### src/rtl/llc_inflight_set_queue_pkg.sv
// Shared constants, kind codes and entry layout for the LLC in-flight set queue.
// Optional statistics counters are enabled with `define LLC_INFLIGHT_STATS_EN.
package llc_inflight_set_queue_pkg;

  // cache_consts: default geometry of the LLC front end
  localparam int LLC_SET_BITS  = 8;
  localparam int LLC_TAG_BITS  = 12;
  localparam int LLC_KIND_BITS = 3;
  localparam int LLC_DEPTH     = 4;

  typedef enum logic [2:0] {
    LLC_KIND_REQ   = 3'd0,
    LLC_KIND_DMA   = 3'd1,
    LLC_KIND_RSP   = 3'd2,
    LLC_KIND_RST   = 3'd3,
    LLC_KIND_FLUSH = 3'd4
  } llc_kind_e;

  typedef struct packed {
    logic [LLC_SET_BITS-1:0]  set_idx;
    logic [LLC_TAG_BITS-1:0]  tag;
    logic [LLC_KIND_BITS-1:0] kind;
  } inflight_entry_t;

  function automatic int llc_ptr_w(input int depth);
    return (depth > 1) ? $clog2(depth) : 1;
  endfunction

  // Global operations must run alone in an otherwise empty pipeline.
  function automatic logic llc_kind_is_global(input logic [31:0] k);
    return (k == {29'd0, LLC_KIND_RST}) || (k == {29'd0, LLC_KIND_FLUSH});
  endfunction

  function automatic logic llc_kind_is_rsp(input logic [31:0] k);
    return (k == {29'd0, LLC_KIND_RSP});
  endfunction

endpackage

### src/rtl/llc_inflight_set_queue_if.sv
// Decoder-side, lookup-side and retire signals of the in-flight set queue.
// Statistics signals exist only when LLC_INFLIGHT_STATS_EN is defined.
interface llc_inflight_set_queue_if #(
  parameter int SET_BITS  = 8,
  parameter int TAG_BITS  = 12,
  parameter int DEPTH     = 4,
  parameter int KIND_BITS = 3
);
  localparam int CW = $clog2(DEPTH) + 1;

  // Handshakes: a transfer happens on a rising clk edge where valid and ready
  // are both high; valid never waits on ready, ready may depend on valid's payload.
  logic                 in_valid;
  logic                 in_ready;
  logic [SET_BITS-1:0]  in_set;
  logic [TAG_BITS-1:0]  in_tag;
  logic [KIND_BITS-1:0] in_kind;
  logic                 out_valid;
  logic                 out_ready;
  logic [SET_BITS-1:0]  out_set;
  logic [TAG_BITS-1:0]  out_tag;
  logic [KIND_BITS-1:0] out_kind;
  logic                 retire_valid;
  logic [CW-1:0]        count;
  logic                 hazard_stall;
  logic                 retire_err;
`ifdef LLC_INFLIGHT_STATS_EN
  logic                 stat_clr;
  logic [15:0]          stat_hazard_cycles;
  logic [15:0]          stat_full_cycles;

  modport master (
    output in_valid, in_set, in_tag, in_kind, out_ready, retire_valid, stat_clr,
    input  in_ready, out_valid, out_set, out_tag, out_kind, count, hazard_stall,
           retire_err, stat_hazard_cycles, stat_full_cycles
  );
  modport slave (
    input  in_valid, in_set, in_tag, in_kind, out_ready, retire_valid, stat_clr,
    output in_ready, out_valid, out_set, out_tag, out_kind, count, hazard_stall,
           retire_err, stat_hazard_cycles, stat_full_cycles
  );
`else
  modport master (
    output in_valid, in_set, in_tag, in_kind, out_ready, retire_valid,
    input  in_ready, out_valid, out_set, out_tag, out_kind, count, hazard_stall,
           retire_err
  );
  modport slave (
    input  in_valid, in_set, in_tag, in_kind, out_ready, retire_valid,
    output in_ready, out_valid, out_set, out_tag, out_kind, count, hazard_stall,
           retire_err
  );
`endif
endinterface

### src/rtl/llc_inflight_set_queue_set_match.sv
// DEPTH-way set comparator: per-entry match vector plus a flag that any
// occupied entry is a global operation (RST/FLUSH).
module llc_set_match
  import llc_inflight_set_queue_pkg::*;
#(
  parameter int SET_BITS  = 8,
  parameter int KIND_BITS = 3,
  parameter int DEPTH     = 4
) (
  input  logic [DEPTH-1:0][SET_BITS-1:0]  i_sets,
  input  logic [DEPTH-1:0][KIND_BITS-1:0] i_kinds,
  input  logic [DEPTH-1:0]                i_valid,
  input  logic [SET_BITS-1:0]             i_set,
  output logic [DEPTH-1:0]                o_match,
  output logic                            o_global_pending
);

  always_comb begin
    o_match          = '0;
    o_global_pending = 1'b0;
    for (int k = 0; k < DEPTH; k++) begin
      o_match[k] = i_valid[k] && (i_sets[k] == i_set);
      if (i_valid[k] && llc_kind_is_global(32'(i_kinds[k]))) begin
        o_global_pending = 1'b1;
      end
    end
  end

endmodule

### src/rtl/llc_inflight_set_queue.sv
// Multi-entry admission queue between the LLC decoder and lookup pipeline with
// set-hazard blocking. Define LLC_INFLIGHT_STATS_EN to add stall statistics.
module llc_inflight_set_queue
  import llc_inflight_set_queue_pkg::*;
#(
  parameter int SET_BITS  = LLC_SET_BITS,
  parameter int TAG_BITS  = LLC_TAG_BITS,
  parameter int DEPTH     = LLC_DEPTH,
  parameter int KIND_BITS = LLC_KIND_BITS
) (
  input  logic                     clk,
  input  logic                     rst,
  llc_inflight_set_queue_if.slave  bus
);

  localparam int            PW      = llc_ptr_w(DEPTH);
  localparam int            CW      = PW + 1;
  localparam logic [CW-1:0] DEPTH_C = CW'(DEPTH);

  typedef struct packed {
    logic [SET_BITS-1:0]  set_idx;
    logic [TAG_BITS-1:0]  tag;
    logic [KIND_BITS-1:0] kind;
  } entry_t;

  entry_t        r_mem [DEPTH];
  logic [PW-1:0] r_wr_ptr;
  logic [PW-1:0] r_iss_ptr;
  logic [PW-1:0] r_ret_ptr;
  logic [CW-1:0] r_n_q;
  logic [CW-1:0] r_n_i;
  logic          r_retire_err;

  logic [DEPTH-1:0][SET_BITS-1:0]  w_sets;
  logic [DEPTH-1:0][KIND_BITS-1:0] w_kinds;
  logic [PW-1:0]                   w_offs [DEPTH];
  logic [DEPTH-1:0]                w_occupied;
  logic [DEPTH-1:0]                w_match;
  logic                            w_global_pending;
  logic [CW-1:0]                   w_count;
  logic                            w_not_full;
  logic                            w_kind_global;
  logic                            w_kind_rsp;
  logic                            w_in_ready;
  logic                            w_hazard_stall;
  logic                            w_accept;
  logic                            w_issue;
  logic                            w_retire;
  entry_t                          w_head;
  entry_t                          w_new;

  // Occupied entries run from ret_ptr for count slots; hazards cover both
  // queued and issued entries, including one retiring this very cycle.
  always_comb begin
    w_count = r_n_q + r_n_i;
    for (int k = 0; k < DEPTH; k++) begin
      w_sets[k]      = r_mem[k].set_idx;
      w_kinds[k]     = r_mem[k].kind;
      w_offs[k]      = PW'(k) - r_ret_ptr;
      w_occupied[k]  = ({1'b0, w_offs[k]} < w_count);
    end
  end

  llc_set_match #(
    .SET_BITS  (SET_BITS),
    .KIND_BITS (KIND_BITS),
    .DEPTH     (DEPTH)
  ) u_set_match (
    .i_sets           (w_sets),
    .i_kinds          (w_kinds),
    .i_valid          (w_occupied),
    .i_set            (bus.in_set),
    .o_match          (w_match),
    .o_global_pending (w_global_pending)
  );

  assign w_not_full    = (w_count < DEPTH_C);
  assign w_kind_global = llc_kind_is_global(32'(bus.in_kind));
  assign w_kind_rsp    = llc_kind_is_rsp(32'(bus.in_kind));

  // Responses skip the set check: they resolve the pending set and must not block.
  always_comb begin
    w_in_ready = 1'b0;
    if (rst && w_not_full && !w_global_pending) begin
      if (w_kind_global) begin
        w_in_ready = (w_count == '0);
      end else if (w_kind_rsp) begin
        w_in_ready = 1'b1;
      end else begin
        w_in_ready = ~|w_match;
      end
    end
  end

  assign w_hazard_stall = rst && bus.in_valid && !w_in_ready && w_not_full;
  assign w_accept       = bus.in_valid && w_in_ready;
  assign w_issue        = (r_n_q != '0) && bus.out_ready;
  assign w_retire       = bus.retire_valid && (r_n_i != '0);
  assign w_head         = r_mem[r_iss_ptr];

  always_comb begin
    w_new         = '0;
    w_new.set_idx = bus.in_set;
    w_new.tag     = bus.in_tag;
    w_new.kind    = bus.in_kind;
  end

  always_ff @(posedge clk or negedge rst) begin
    if (!rst) begin
      for (int k = 0; k < DEPTH; k++) begin
        r_mem[k] <= '0;
      end
      r_wr_ptr     <= '0;
      r_iss_ptr    <= '0;
      r_ret_ptr    <= '0;
      r_n_q        <= '0;
      r_n_i        <= '0;
      r_retire_err <= 1'b0;
    end else begin
      if (w_accept) begin
        r_mem[r_wr_ptr] <= w_new;
        r_wr_ptr        <= r_wr_ptr + 1'b1;
      end
      if (w_issue) begin
        r_iss_ptr <= r_iss_ptr + 1'b1;
      end
      if (w_retire) begin
        r_ret_ptr <= r_ret_ptr + 1'b1;
      end
      r_n_q <= r_n_q + CW'(w_accept) - CW'(w_issue);
      r_n_i <= r_n_i + CW'(w_issue) - CW'(w_retire);
      if (bus.retire_valid && (r_n_i == '0)) begin
        r_retire_err <= 1'b1;
      end
    end
  end

  assign bus.in_ready     = w_in_ready;
  assign bus.out_valid    = (r_n_q != '0);
  assign bus.out_set      = w_head.set_idx;
  assign bus.out_tag      = w_head.tag;
  assign bus.out_kind     = w_head.kind;
  assign bus.count        = w_count;
  assign bus.hazard_stall = w_hazard_stall;
  assign bus.retire_err   = r_retire_err;

`ifdef LLC_INFLIGHT_STATS_EN
  logic [15:0] r_stat_hazard;
  logic [15:0] r_stat_full;

  always_ff @(posedge clk or negedge rst) begin
    if (!rst) begin
      r_stat_hazard <= '0;
      r_stat_full   <= '0;
    end else if (bus.stat_clr) begin
      r_stat_hazard <= '0;
      r_stat_full   <= '0;
    end else begin
      if (w_hazard_stall && (r_stat_hazard != 16'hFFFF)) begin
        r_stat_hazard <= r_stat_hazard + 16'd1;
      end
      if (bus.in_valid && (w_count == DEPTH_C) && (r_stat_full != 16'hFFFF)) begin
        r_stat_full <= r_stat_full + 16'd1;
      end
    end
  end

  assign bus.stat_hazard_cycles = r_stat_hazard;
  assign bus.stat_full_cycles   = r_stat_full;
`endif

endmodule
### src/flat_wrapper.sv
// flat-port wrapper written by rule: the top's interface ports become plain ports
module llc_inflight_set_queue_flat import llc_inflight_set_queue_pkg::*;
#(
  parameter int SET_BITS  = LLC_SET_BITS,
  parameter int TAG_BITS  = LLC_TAG_BITS,
  parameter int DEPTH     = LLC_DEPTH,
  parameter int KIND_BITS = LLC_KIND_BITS
)
  (clk, rst, bus_in_valid, bus_in_set, bus_in_tag, bus_in_kind, bus_out_ready, bus_retire_valid, bus_in_ready, bus_out_valid, bus_out_set, bus_out_tag, bus_out_kind, bus_count, bus_hazard_stall, bus_retire_err);
  llc_inflight_set_queue_if #(.SET_BITS(SET_BITS), .TAG_BITS(TAG_BITS), .DEPTH(DEPTH), .KIND_BITS(KIND_BITS)) bus_i ();
  input  logic clk;
  input  logic rst;
  input wire logic [$bits(bus_i.in_valid)-1:0] bus_in_valid;
  input wire logic [$bits(bus_i.in_set)-1:0] bus_in_set;
  input wire logic [$bits(bus_i.in_tag)-1:0] bus_in_tag;
  input wire logic [$bits(bus_i.in_kind)-1:0] bus_in_kind;
  input wire logic [$bits(bus_i.out_ready)-1:0] bus_out_ready;
  input wire logic [$bits(bus_i.retire_valid)-1:0] bus_retire_valid;
  output wire logic [$bits(bus_i.in_ready)-1:0] bus_in_ready;
  output wire logic [$bits(bus_i.out_valid)-1:0] bus_out_valid;
  output wire logic [$bits(bus_i.out_set)-1:0] bus_out_set;
  output wire logic [$bits(bus_i.out_tag)-1:0] bus_out_tag;
  output wire logic [$bits(bus_i.out_kind)-1:0] bus_out_kind;
  output wire logic [$bits(bus_i.count)-1:0] bus_count;
  output wire logic [$bits(bus_i.hazard_stall)-1:0] bus_hazard_stall;
  output wire logic [$bits(bus_i.retire_err)-1:0] bus_retire_err;
  assign bus_i.in_valid = bus_in_valid;
  assign bus_i.in_set = bus_in_set;
  assign bus_i.in_tag = bus_in_tag;
  assign bus_i.in_kind = bus_in_kind;
  assign bus_i.out_ready = bus_out_ready;
  assign bus_i.retire_valid = bus_retire_valid;
  assign bus_in_ready = bus_i.in_ready;
  assign bus_out_valid = bus_i.out_valid;
  assign bus_out_set = bus_i.out_set;
  assign bus_out_tag = bus_i.out_tag;
  assign bus_out_kind = bus_i.out_kind;
  assign bus_count = bus_i.count;
  assign bus_hazard_stall = bus_i.hazard_stall;
  assign bus_retire_err = bus_i.retire_err;
  llc_inflight_set_queue #(.SET_BITS(SET_BITS), .TAG_BITS(TAG_BITS), .DEPTH(DEPTH), .KIND_BITS(KIND_BITS)) u_core (.clk(clk), .rst(rst), .bus(bus_i));
endmodule
### config.mk
export PLATFORM = asap7
export DESIGN_NAME = llc_inflight_set_queue_flat
export DESIGN_NICKNAME = d
export VERILOG_FILES = /design/src/rtl/llc_inflight_set_queue_pkg.sv /design/src/rtl/llc_inflight_set_queue_if.sv /design/src/rtl/llc_inflight_set_queue_set_match.sv /design/src/rtl/llc_inflight_set_queue.sv /design/src/flat_wrapper.sv
export SDC_FILE = /design/constraint.sdc
export NUM_CORES = 1
export LEC_CHECK = 0
export ABC_AREA = 0
export BUFFER_PORTS_ARGS = -buffer_cell BUFx2_ASAP7_75t_R
export CORE_ASPECT_RATIO = 0.75
export CORE_MARGIN = 0.75
export CORE_UTILIZATION = 55
export CORNER = BC
export CTS_CLUSTER_DIAMETER = 10
export DETAILED_ROUTE_END_ITERATION = 16
export HOLD_SLACK_MARGIN = 6.0
export PLACE_DENSITY_LB_ADDON = 0.05
export SETUP_SLACK_MARGIN = 2.0
export SLEW_MARGIN = 20
export SYNTH_ARGS = -nofsm -noshare
export SYNTH_HDL_FRONTEND = slang
export SYNTH_SLANG_ARGS = --single-unit
### constraint.sdc
# times in ps, capacitances in fF
create_clock -name clk -period 480 [get_ports clk]
set_input_delay 72 -clock clk [delete_from_list [all_inputs] [get_ports clk]]
set_output_delay 72 -clock clk [all_outputs]
set_load 3 [all_outputs]
Word-level counts from Yosys, hierarchy flattened
Index checks and enable logic that the tools add are counted.
{"block": "word_totals", "inputBits": 28, "elab_cells": 99, "output_inout_bits": 30, "regBits": 105}
{"block": "op_classes", "n_reduce_logical": 31, "n_mux": 13, "n_eq_ne": 15, "n_addsub": 12, "bitwise": 2, "order_cmp": 8}
{"operator": "$bwmux W92", "count": 1}
{"operator": "$mux W23", "count": 3}
{"operator": "$bmux W23 S2", "count": 1}
{"operator": "$demux W23 S2", "count": 1}
{"operator": "$eq A8 B8 Y1", "count": 4}
{"operator": "$eq A3 B2 Y1 const B", "count": 6}
{"operator": "$logic_and A1 B1 Y1", "count": 18}
{"operator": "$eq A3 B3 Y1 const B", "count": 5}
{"operator": "$lt A2 B3 Y1", "count": 4}
{"operator": "$mux W1", "count": 7}
{"operator": "$add A2 B1 Y2 const B", "count": 3}
{"operator": "$add A3 B1 Y3", "count": 2}
{"operator": "$ge A3 B3 Y1 const B", "count": 2}
{"operator": "$logic_not A3 Y1", "count": 2}
{"operator": "$not A2 Y3", "count": 2}
{"operator": "$reduce_bool A3 Y1", "count": 2}
{"operator": "$sub A3 B1 Y3", "count": 2}
{"operator": "$logic_or A1 B1 Y1", "count": 5}
{"operator": "$reduce_or A4 Y1", "count": 1}
{"operator": "$sub A1 B2 Y2 const A", "count": 2}
{"operator": "$sub A2 B2 Y2 const A", "count": 2}
{"operator": "$add A3 B3 Y3", "count": 1}
{"operator": "$logic_not A1 Y1", "count": 3}
{"operator": "$lt A3 B1 Y1 const B", "count": 1}
{"operator": "$lt A3 B3 Y1 const B", "count": 1}

Depth between registers and ports, before layout
Gate-level depths: netlist of the first run.
{"block": "logic_depth", "depth_word": 13, "mapped_depth": 14, "depth_no_buf": 13}

By module
From an unflattened synthesis of the first run, not the netlist that was laid out.
{"block": "hier_totals", "hier_cells": 685, "hier_area_um2": 93.472}
{"module": "llc_inflight_set_queue", "seq_area_each_um2": 39.803, "instances": 1, "cells_each": 623, "area_per_inst_um2": 85.264}
{"module": "llc_set_match", "seq_area_each_um2": 0.000, "instances": 1, "cells_each": 62, "area_per_inst_um2": 8.209}

Worst setup path after synthesis of the first run
Ideal clock, no wire load.
{"block": "synth_timing", "path_type": "register to register", "start": "reg u_core.r_n_i[1]", "end": "reg u_core.r_n_q[2]", "path_stages_with_launch": 15, "synth_period_minus_slack_ps": 377.0, "required_ps": 465.3, "arrival_time_ps": 362.3, "path_slack_ps": 103.0, "setup_ps": 14.7, "n_path_buf": 2, "cell_sequence": "DFFASRHQNx1 > INVx1 > FAx1 > BUFx2 > INVx1 > AO21x1 > AO21x2 > AO22x1 > OA31x2 > BUFx6f > OR2x2 > OR3x1 > FAx1 > XOR2x2 > XNOR2x2"}
{"block": "synth_via", "elab_chain_len": 13, "word_cells_on_any_way": 30, "cone_classes": "3 x add/sub; 5 x order compare; 7 x mux; 15 x reduce/logical"}
{"item": "start: declaration", "line": "llc_inflight_set_queue.sv:31", "source": "logic [CW-1:0] r_n_i;"}
{"item": "start signal: assignment", "line": "llc_inflight_set_queue.sv:131", "source": "r_n_i <= r_n_i + CW'(w_issue) - CW'(w_retire);"}
{"item": "$add A3 B3 Y3 (*)", "line": "llc_inflight_set_queue.sv:55", "source": "w_count = r_n_q + r_n_i;"}
{"item": "named net bus_count[1]", "line": "flat_wrapper.sv:24", "source": "output wire logic [$bits(bus_i.count)-1:0] bus_count;"}
{"item": "$lt A2 B3 Y1", "line": "llc_inflight_set_queue.sv:60", "source": "w_occupied[k] = ({1'b0, w_offs[k]} < w_count);"}
{"item": "$logic_and A1 B1 Y1", "line": "llc_inflight_set_queue_set_match.sv:23", "source": "if (i_valid[k] && llc_kind_is_global(32'(i_kinds[k]))) begin"}
{"item": "$mux W1 (4 in a row)", "line": "llc_inflight_set_queue_set_match.sv:23"}
{"item": "$logic_not A1 Y1", "line": "llc_inflight_set_queue.sv:84", "source": "if (rst && w_not_full && !w_global_pending) begin"}
{"item": "$logic_and A1 B1 Y1", "line": "llc_inflight_set_queue.sv:84"}
{"item": "$mux W1 (*)", "line": "llc_inflight_set_queue.sv:84"}
{"item": "$logic_and A1 B1 Y1 (*)", "line": "llc_inflight_set_queue.sv:96", "source": "assign w_accept = bus.in_valid && w_in_ready;"}
{"item": "$add A3 B1 Y3 (*)", "line": "llc_inflight_set_queue.sv:130", "source": "r_n_q <= r_n_q + CW'(w_accept) - CW'(w_issue);"}
{"item": "$sub A3 B1 Y3 (*)", "line": "llc_inflight_set_queue.sv:130"}
{"item": "end signal: assignment", "line": "llc_inflight_set_queue.sv:130"}
{"item": "end: declaration", "line": "llc_inflight_set_queue.sv:30", "source": "logic [CW-1:0] r_n_q;"}
Mark *: on every way through the listed nets, which the timed path passes. The rest lies on a longest branch.
A chain may end at the register's enable or synchronous reset.

Worst setup path after layout of the first run
{"block": "layout_timing", "start": "reg u_core.r_n_q[0]", "end": "out bus_hazard_stall"}
{"block": "layout_via", "elab_chain_len": 13, "word_cells_on_any_way": 30, "cone_classes": "1 x add/sub; 5 x order compare; 7 x mux; 17 x reduce/logical"}
{"item": "$add A3 B3 Y3 (*)", "line": "llc_inflight_set_queue.sv:55"}
{"item": "$lt A2 B3 Y1", "line": "llc_inflight_set_queue.sv:60"}
{"item": "$logic_and A1 B1 Y1", "line": "llc_inflight_set_queue_set_match.sv:23"}
{"item": "$mux W1 (4 in a row)", "line": "llc_inflight_set_queue_set_match.sv:23"}
{"item": "$logic_not A1 Y1", "line": "llc_inflight_set_queue.sv:84"}
{"item": "$logic_and A1 B1 Y1", "line": "llc_inflight_set_queue.sv:84"}
{"item": "$mux W1", "line": "llc_inflight_set_queue.sv:84"}
{"item": "$logic_not A1 Y1", "line": "llc_inflight_set_queue.sv:95", "source": "assign w_hazard_stall = rst && bus.in_valid && !w_in_ready && w_not_full;"}
{"item": "$logic_and A1 B1 Y1", "line": "llc_inflight_set_queue.sv:95"}
{"item": "$logic_and A1 B1 Y1 (*)", "line": "llc_inflight_set_queue.sv:95"}
{"item": "end: declaration", "line": "flat_wrapper.sv:25", "source": "output wire logic [$bits(bus_i.hazard_stall)-1:0] bus_hazard_stall;"}
Every way passes the cells marked *; elsewhere a longest branch is shown, timed or not.

==> results.toml, run 1 <==
[route]
drc = 0
ant_nets = 0
drt_iter0_markers = 144
vias_per_cell = 7.56
num_vias = 6987
first_pass_iters = 3
wirelength_um = 2040
routedWlPerCell_um = 2.21

[sta]
period_needed_ps = 461
worstMarginPinSlew_ps = 249
whs_ps = 15.9
finalCritPeriodShare_pct = 96.0
fmax_mhz = 2170
rsz0062_at_grt = "false"
tns_ps = 0
slew_headroom_pct = 22.1
final_hold_viol_count = 0
drv_slew = 0
skew_ps = 4.45
setup_viol = 0

[worst_setup_path]
crit_start = "u_core.r_n_q[0]"
cp_slowest_stage_delay_ps = 61
r2r-start = "u_core.r_n_i[0]"
worstSetupStartpointType = "flip-flop"
path_cells = "NOR2x1 -> FAx1 -> XNOR2x1 -> XNOR2x2 -> INVx3 -> AO31x2 -> AO22x1 -> OA31x2 -> OR2x2 -> AND4x1 -> BUFx2"
crit_type = "flip-flop to output port"
critPathSlowestCell = "DFFASRHQNx1"
worstPathArrival_ps = 389
crit_path_end_kind = "output port"
r2r-end = "u_core.r_n_q[2]"
r2r_slack_ps = 80
path_max_fanout = 26
reg2reg_depth = 13
crit_required_ps = 408

[yosys]
ys_warn_count = 1
synth.distinct_cells = 41
synth-seq-cells = 105
avgSynthCellArea_um2 = 0.137
synthCells = 705
syn_area_um2 = 96.7
yosysSeqAreaShare_pct = 41.2

[final_layout]
nets = 866
stdcell_count = 924
utilization_pct = 60.6
num_antenna_cells = 0
final_area_um2 = 105
area_growth_pct = 8.57
drive_gt1_share_pct = 30.5
layout_common_cells = "INVx1, DFFASRHQNx1, TIEHIx1"
final_common_cell = "INVx1"

[die]
rows = 42
die_area_um2 = 218
io_pins = 58
die_h_um = 13.0
die_x_um = 16.8
start_util_pct = 55.8
core_um2 = 173

[clock_network]
clock_path_buffers = 2
cts_sinks = 105
postCtsSetupBuffers = 3
htreeDepth = 3
post_cts_resized = 0
hold_buffers = 0
clock_latency_ps = 51
cts.reportedPaths.clkPinSlew_ps = 22
cts_buffers = 9
cts_tree = "done"
cts_root_buffer = "BUFx4"

[grt]
grt_max_degree = 104
grt_overflow_total = 0
grt_pass1_wl_um = 3200
grt_usage_pct = 11.7
grt_pass1_vias = 6176

[power_and_ir_drop]
p_leak_nw = 53.0
ir_worst_vdd_uv = 5320
power_density_nw_per_um2 = 17900

[placed_design]
hpwl_um = 1290
dpl_cell_area_um2 = 103
dp.cells = 906
routabilityCongestion = 0.550
io_buffers = 57

[min_path]
hp-class = "input port to async pin"

[job]
maxCapViolations = 0

[status]
run_status = "finished, final reports clean"
==> stage by stage <==
step | worst slack, ps | power (mW)
after global placement | 13.8 | 1.68
after global routing | 7.67 | 1.95
after detailed placement | 5.99 | 1.69
after CTS | 19.7 | 1.88
final | 19.0 | 1.88
after floorplan | 103 | 1.52
==> where the power goes <==
group / total [mW] / leakage, nW / internal, mW / switching (mW)
clock network: 0.180 / 1.22 / 0.0689 / 0.111
registers: 0.585 / 11.6 / 0.464 / 0.120
logic: 1.12 / 40.2 / 0.567 / 0.551
total: 1.88 / 53.0 / 1.10 / 0.782
==> worst max path at each step <==
stage | end | cells after the start | slack (ps)
6_report | bus_hazard_stall | 11 | 19
2_1_floorplan | u_core.r_n_q[2] | 14 | 103
3_3_place_gp | bus_hazard_stall | 9 | 14
3_5_place_dp | bus_hazard_stall | 9 | 6
4_1_cts | bus_hazard_stall | 11 | 20
5_1_grt | bus_hazard_stall | 11 | 8
==> registers in the layout, summed over array words and instances, names as in the netlist <==
| name | flops |
|---|---|
| u_core.r_n_q | 3 |
| u_core.r_wr_ptr | 2 |
| u_core.bus.retire_err | 1 |
| u_core.r_mem | 92 |
| u_core.r_n_i | 3 |
| u_core.r_iss_ptr | 2 |
| u_core.r_ret_ptr | 2 |
==> routing by layer <==
metal | vias to the layer above | share of wire, % | wire, um | GRT usage, %
M1 | 2498 | - | - | -
M2 | 3922 | 39 | 798 | 29.3
M3 | 508 | 47 | 970 | 22.8
M4 | 59 | 11 | 225 | 2.76
M5 | 0 | 2.5 | 51 | 2.43
M6 | 0 | 0 | 0 | 0
M7 | - | 0 | 0 | 0
==> layout make-up <==
cell class / count / area (um2)
multi-input cells: 436 / 46.3
inverters: 109 / 4.84
clock buffers: 11 / 1.27
fillers: 994 / 68.3
well taps: 84 / 2.45
clock inverters: 4 / 0.321
tie cells: 105 / 4.59
repair buffers: 70 / 5.41
flip-flops and latches: 105 / 39.8
==> Yosys cell counts <==
| cell type | count | area, um2 |
|---|---|---|
| OA211x2 | 23 | 2.68 |
| BUFx5 | 1 | 0.117 |
| FAx1 | 2 | 0.408 |
| OR2x2 | 2 | 0.175 |
| AO221x1 | 2 | 0.292 |
| NOR2x2 | 2 | 0.292 |
| XOR2x2 | 27 | 4.33 |
| BUFx3 | 15 | 1.31 |
| XNOR2x2 | 17 | 2.73 |
| OR3x1 | 56 | 4.90 |
| BUFx12f | 4 | 1.05 |
| OR4x1 | 3 | 0.306 |
| AND4x1 | 5 | 0.510 |
| OA21x2 | 50 | 5.10 |
| NAND2x1 | 28 | 2.45 |
| AOI22x1 | 4 | 0.583 |
| NAND2x2 | 2 | 0.292 |
| AND5x2 | 3 | 0.875 |
| AND5x1 | 3 | 0.350 |
| TIEHIx1 | 1 | 0.0437 |
| AOI221x1 | 2 | 0.408 |
| OA31x2 | 1 | 0.219 |
| AO21x1 | 63 | 5.51 |
| INVx1 | 107 | 4.68 |
| AO22x1 | 5 | 0.656 |
| AOI21x1 | 3 | 0.350 |
| NOR2x1 | 31 | 2.71 |
| BUFx4f | 4 | 0.467 |
| AO31x2 | 2 | 0.467 |
| INVx4 | 1 | 0.0875 |
| AO21x2 | 39 | 3.98 |
| BUFx6f | 8 | 1.17 |
| BUFx2 | 22 | 1.60 |
| OR5x1 | 4 | 0.467 |
| NAND3x1 | 1 | 0.160 |
| INVx3 | 1 | 0.0729 |
| AND3x1 | 51 | 4.46 |
| DFFASRHQNx1 | 105 | 39.8 |
| AND2x2 | 1 | 0.0875 |
| XNOR2x1 | 1 | 0.175 |
| OAI21x1 | 3 | 0.350 |
==> critical path: cells and delay by family, from the launching register on <==
family / cells / cell delay [ps]
buffers and inverters: 2 / 29
XOR/XNOR: 2 / 57
AND/OR/NAND/NOR: 3 / 72
AO/OA/AOI/OAI: 3 / 91
adder cells (fa/ha/maj): 1 / 26
flip-flops: 1 / 61
==> cells by family after synthesis <==
logic type	count (synthesis)	share of synthesized area [%]
xor+xnor	45	7.48
fa+ha+maj	2	0.422
flops	105	41.2
simple gates	192	18.7
other cells	1	0.0452
buf+inv	163	10.9
compound gates	197	21.3
Note: power is estimated with default switching activity, not from simulation.
==> run 2: changes to the inputs <==
==> constraint.sdc (replaced) <==
# times in ps, capacitances in fF
create_clock -name clk -period 510 [get_ports clk]
set_input_delay 76.5 -clock clk [delete_from_list [all_inputs] [get_ports clk]]
set_output_delay 76.5 -clock clk [all_outputs]
set_load 3 [all_outputs]
==> run 2 against run 1 <==
Compared with the run above:
- final cell count is 0.43% lower
- largest power group unchanged
- power is 6.0% lower
- critical path type unchanged
- sequential power is 8.4% lower
- hold slack better by 28 ps
- sequential share of layout area is 0.17 points higher
- critical path depth stayed put
- clock skew is 0.26 ps lower
- worst setup slack better by 67 ps
==> results.toml, run 2 (same netlist as run 1, synthesis figures left out) <==
[worst_setup_path]
r2r_slack_ps = 116
worstPathArrival_ps = 347
crit_path_end_kind = "output port"
worstSetupStartpointType = "flip-flop"
crit_type = "flip-flop to output port"
crit_start = "u_core.r_n_q[0]"
critical_path.endpoint = "bus_hazard_stall"
reg2reg_depth = 11
r2r-start = "u_core.r_n_q[0]"
path_max_fanout = 5
crit_required_ps = 434
r2r-end = "u_core.r_mem[15]"

[sta]
final_hold_viol_count = 0
setup_slack_ps = 86.4
fmax_mhz = 2360
slew_headroom_pct = 4.59
skew_ps = 4.19
tns_ps = 0
rsz0062_at_grt = "false"
worstMarginPinSlew_ps = 305
setup_viol = 0
drv_slew = 0
whs_ps = 43.8
period_needed_ps = 424
finalCritPeriodShare_pct = 83.0

[final_layout]
layout_common_cells = "INVx1, DFFASRHQNx1, TIEHIx1"
regArea_um2 = 39.8
n_fill_cell = 991
nets = 862
largestRegisters = "u_core.r_mem (92), u_core.r_n_i (3), u_core.r_n_q (3)"
num_antenna_cells = 0
largest_reg_flops = 92
final_common_cell = "INVx1"
regMostFlops = "u_core.r_mem"
multiInputGateArea_um2 = 46.3
utilization_pct = 60.3
area_growth_pct = 8.07
drive_gt1_share_pct = 30.1

[die]
io_pins = 58
rows = 42
start_util_pct = 55.8
core_um2 = 173
die_x_um = 16.8
die_h_um = 13.0
die_area_um2 = 218

[route]
drt_iter0_markers = 121
routedWlPerCell_um = 2.21
ant_nets = 0
first_pass_iters = 4
num_vias = 6849
vias_per_cell = 7.44
drc = 0
wirelength_um = 2040

[power_and_ir_drop]
internal_power_mw = 1.03
ir_worst_vdd_uv = 9190
power.share.clock_pct = 9.4
switching_share_pct = 41.7
finalPower_mw = 1.77
power_switching_mw = 0.739
power_density_nw_per_um2 = 16900
combPwrFrac_pct = 60.4
power_frac_seq_pct = 30.3
p_leak_nw = 52.6

[grt]
grt_usage_pct = 11.7
grt_max_degree = 95
grt_pass1_vias = 6345
grt_pass1_wl_um = 3220
grt_overflow_total = 0

[clock_network]
htreeDepth = 3
cts_buffers = 9
cts.reportedPaths.clkPinSlew_ps = 23
cts_sinks = 105
hold_buffers = 0
cts_tree = "done"
cts_root_buffer = "BUFx4"
clock_latency_ps = 51
clock_path_buffers = 2

[placed_design]
hpwl_um = 1280
routabilityCongestion = 0.539
place_ws_ps = 59.2
io_buffers = 57

[status]
run_status = "finished, final reports clean"

[min_path]
hp-class = "input port to flip-flop"

[job]
maxCapViolations = 0
[run 2: power by group through the flow]
stage                     Combinational, mW  Clock [mW]  Sequential (mW)
after floorplan                       0.900           0            0.532
after global placement                 1.04           0            0.541
after CTS                              1.05       0.168            0.535
after detailed placement               1.04           0            0.544
final                                  1.07       0.166            0.536
after global routing                   1.11       0.175            0.543
[run 2: worst min path at each step]
stage	from	end	slack (ps)	cells after the start
CTS	bus_in_kind[0]	u_core.r_mem[69]	42	2
global route	bus_in_kind[0]	u_core.r_mem[69]	41	2
floorplan	u_core.r_mem[47]	u_core.r_mem[47]	45	1
finish	bus_in_kind[0]	u_core.r_mem[69]	44	2
detailed placement	u_core.bus.retire_err	u_core.bus.retire_err	47	2
global placement	u_core.bus.retire_err	u_core.bus.retire_err	46	2
[run 2: final cells by class]
| cell class | instances | area share, % |
|---|---|---|
| tap | 84 | 2.34 |
| inverter | 109 | 4.63 |
| clock inverter | 4 | 0.335 |
| tie | 105 | 4.40 |
| timing repair buffer | 66 | 4.79 |
| multi-input combinational | 436 | 44.3 |
| sequential | 105 | 38.1 |
| clock buffer | 11 | 1.12 |
[run 2: through the flow]
stage               std cells  area [um2]
global route              920         104
floorplan                 809         101
detailed placement        903         103
CTS                       918         104
global placement          903         103
finish                    920         104
[run 2: what timing repair did]
item | 4_1_cts | 5_1_grt
endpoints found under the setup margin | 0 | 1
gates resized for setup | 0 | 0
setup buffers | 0 | 2
[run 2: routing by layer]
layer	up-vias	global-route usage (%)	wire, um
M3	474	22.8	971
M2	3837	29.4	813
M6	0	0	0
M4	47	2.79	213
M1	2491	-	-
M5	0	2.12	38
M7	-	0	0
[run 2: worst max-delay path, stage by stage, from the launching register on]
cell	delay (ps)
DFFASRHQNx1	61
NOR2x1	21
FAx1	25
XNOR2x1	23
XNOR2x2	35
INVx3	11
AO31x2	22
AO22x1	20
OA31x2	20
OR2x2	17
AND4x1	22
BUFx2	17
==> run 3: changes to the inputs <==
==> constraint.sdc (replaced) <==
# times in ps, capacitances in fF
create_clock -name clk -period 405 [get_ports clk]
set_input_delay 60.75 -clock clk [delete_from_list [all_inputs] [get_ports clk]]
set_output_delay 60.75 -clock clk [all_outputs]
set_load 3 [all_outputs]
==> run 3 against run 2 <==
Compared with the run above:
- routed wire length increased by 1.3%
- critical path depth is the same
- first-iteration DRC count up 31%
- utilization increased by 0.83 points
- global-route usage up 0.12 points
- register-to-register slack lost 70 ps
- largest cell class unchanged
- largest power group unchanged
==> results.toml, run 3 (same netlist as run 1, synthesis figures left out) <==
[status]
run_status = "finished, final reports clean"

[worst_setup_path]
r2r_slack_ps = 46
r2r-start = "u_core.r_n_q[0]"
crit_type = "flip-flop to output port"
crit_required_ps = 344
r2r-end = "u_core.r_mem[34]"
reg2reg_depth = 11
crit_path_end_kind = "output port"
path_max_fanout = 5
worstPathArrival_ps = 325
worstSetupStartpointType = "flip-flop"

[final_layout]
stdcell_count = 932
final_common_cell = "INVx1"
regMostFlops = "u_core.r_mem"
layout_common_cells = "INVx1, DFFASRHQNx1, TIEHIx1"
drive_gt1_share_pct = 31.1
largest_reg_flops = 92
final_area_um2 = 106
largestRegisters = "u_core.r_mem (92), u_core.r_n_i (3), u_core.r_n_q (3)"
nets = 873
num_antenna_cells = 0
area_growth_pct = 9.56

[power_and_ir_drop]
ir_worst_vdd_uv = 7000
p_leak_nw = 54.0
power_density_nw_per_um2 = 21400
finalPower_mw = 2.27

[die]
start_util_pct = 55.8
die_h_um = 13.0
io_pins = 58
core_um2 = 173
die_area_um2 = 218
die_x_um = 16.8
rows = 42

[clock_network]
clock_latency_ps = 51
cts_root_buffer = "BUFx4"
clock_path_buffers = 2
htreeDepth = 3
cts_buffers = 9
cts_sinks = 105
cts_tree = "done"
post_cts_resized = 0
cts.reportedPaths.clkPinSlew_ps = 23

[sta]
skew_ps = 4.33
rsz0062_at_grt = "false"
fmax_mhz = 2590
drv_slew = 0
setup_viol = 0
tns_ps = 0
whs_ps = 19.5
worstMarginPinSlew_ps = 189
period_needed_ps = 386
slew_headroom_pct = 41.1
finalCritPeriodShare_pct = 95.2
final_hold_viol_count = 0

[placed_design]
hpwl_um = 1340
routabilityCongestion = 0.558
io_buffers = 57
dpl_cell_area_um2 = 104
dp.cells = 912

[min_path]
hp-class = "input port to async pin"

[route]
num_vias = 6998
wirelength_um = 2060
drt_iter0_markers = 158
ant_nets = 0
routedWlPerCell_um = 2.21
first_pass_iters = 6
vias_per_cell = 7.51
drc = 0

[grt]
grt_overflow_total = 0
grt_max_degree = 103
grt_usage_pct = 11.8
grt_pass1_vias = 6320
grt_pass1_wl_um = 3250

[job]
maxCapViolations = 0
## run 3: cell types whose count changed in the layout (fill, tap and decap cells not counted), sizes merged
cell  before  now
INV      113  112
BUF       77   90
## run 3: cell type report
class                   count  area [um2]
tie cells                 105        4.59
repair buffers             77        6.12
multi-input cells         436        46.3
clock inverters             3       0.262
clock buffers              13        1.57
fillers                   991        67.4
inverters                 109        4.84
flip-flops and latches    105        39.8
well taps                  84        2.45
## run 3: report_power, final
group / leakage, nW / internal (mW) / switching [mW] / total, mW
Clock: 1.46 / 0.100 / 0.136 / 0.236
Sequential: 11.6 / 0.550 / 0.125 / 0.675
Combinational: 41.0 / 0.682 / 0.676 / 1.36
Total: 54.0 / 1.33 / 0.936 / 2.27
## run 3: worst max path at each step
| stage | endpoint | start | slack [ps] |
|---|---|---|---|
| 6_report | bus_hazard_stall | u_core.r_n_q[0] | 19 |
| 5_1_grt | bus_hazard_stall | u_core.r_n_q[0] | 8 |
| 3_5_place_dp | u_core.r_mem[27] | u_core.r_n_q[1] | -19 |
| 3_3_place_gp | u_core.r_mem[26] | u_core.r_n_i[0] | -14 |
| 2_1_floorplan | u_core.r_n_q[2] | u_core.r_n_i[1] | 28 |
| 4_1_cts | bus_hazard_stall | u_core.r_n_q[1] | 19 |
## run 3: critical path, cell delays in order, from the launching register on
cell and delay (ps):
DFFASRHQNx1 47, NOR2x1 14, FAx1 22, XNOR2x1 23, XNOR2x2 35, INVx3 11, AO31x2 22, AO22x1 20
OA31x2 20, OR2x2 17, AND4x1 22, BUFx2 17
## run 3: layer usage
layer,up-vias,GRT usage [%],wire length [um]
M7,-,0,0
M4,43,2.87,265
M5,0,1.81,29
M2,3921,29.6,782
M3,521,23.3,986
M1,2513,-,-
M6,0,0,0
## run 3: repair_timing
item	4_1_cts	5_1_grt
hold buffers	0	1
endpoints found under the hold margin	0	3
setup endpoints to repair	96	0
setup buffers	3	0
## run 3: per-stage QoR
stage | worst slack (ps) | util [%]
6_report | 19.3 | 61.1
5_1_grt | 8.44 | 61.1
4_1_cts | 19.1 | 61.1
3_5_place_dp | -18.6 | 59.9
3_3_place_gp | -13.5 | 59.9
2_1_floorplan | 28.0 | -
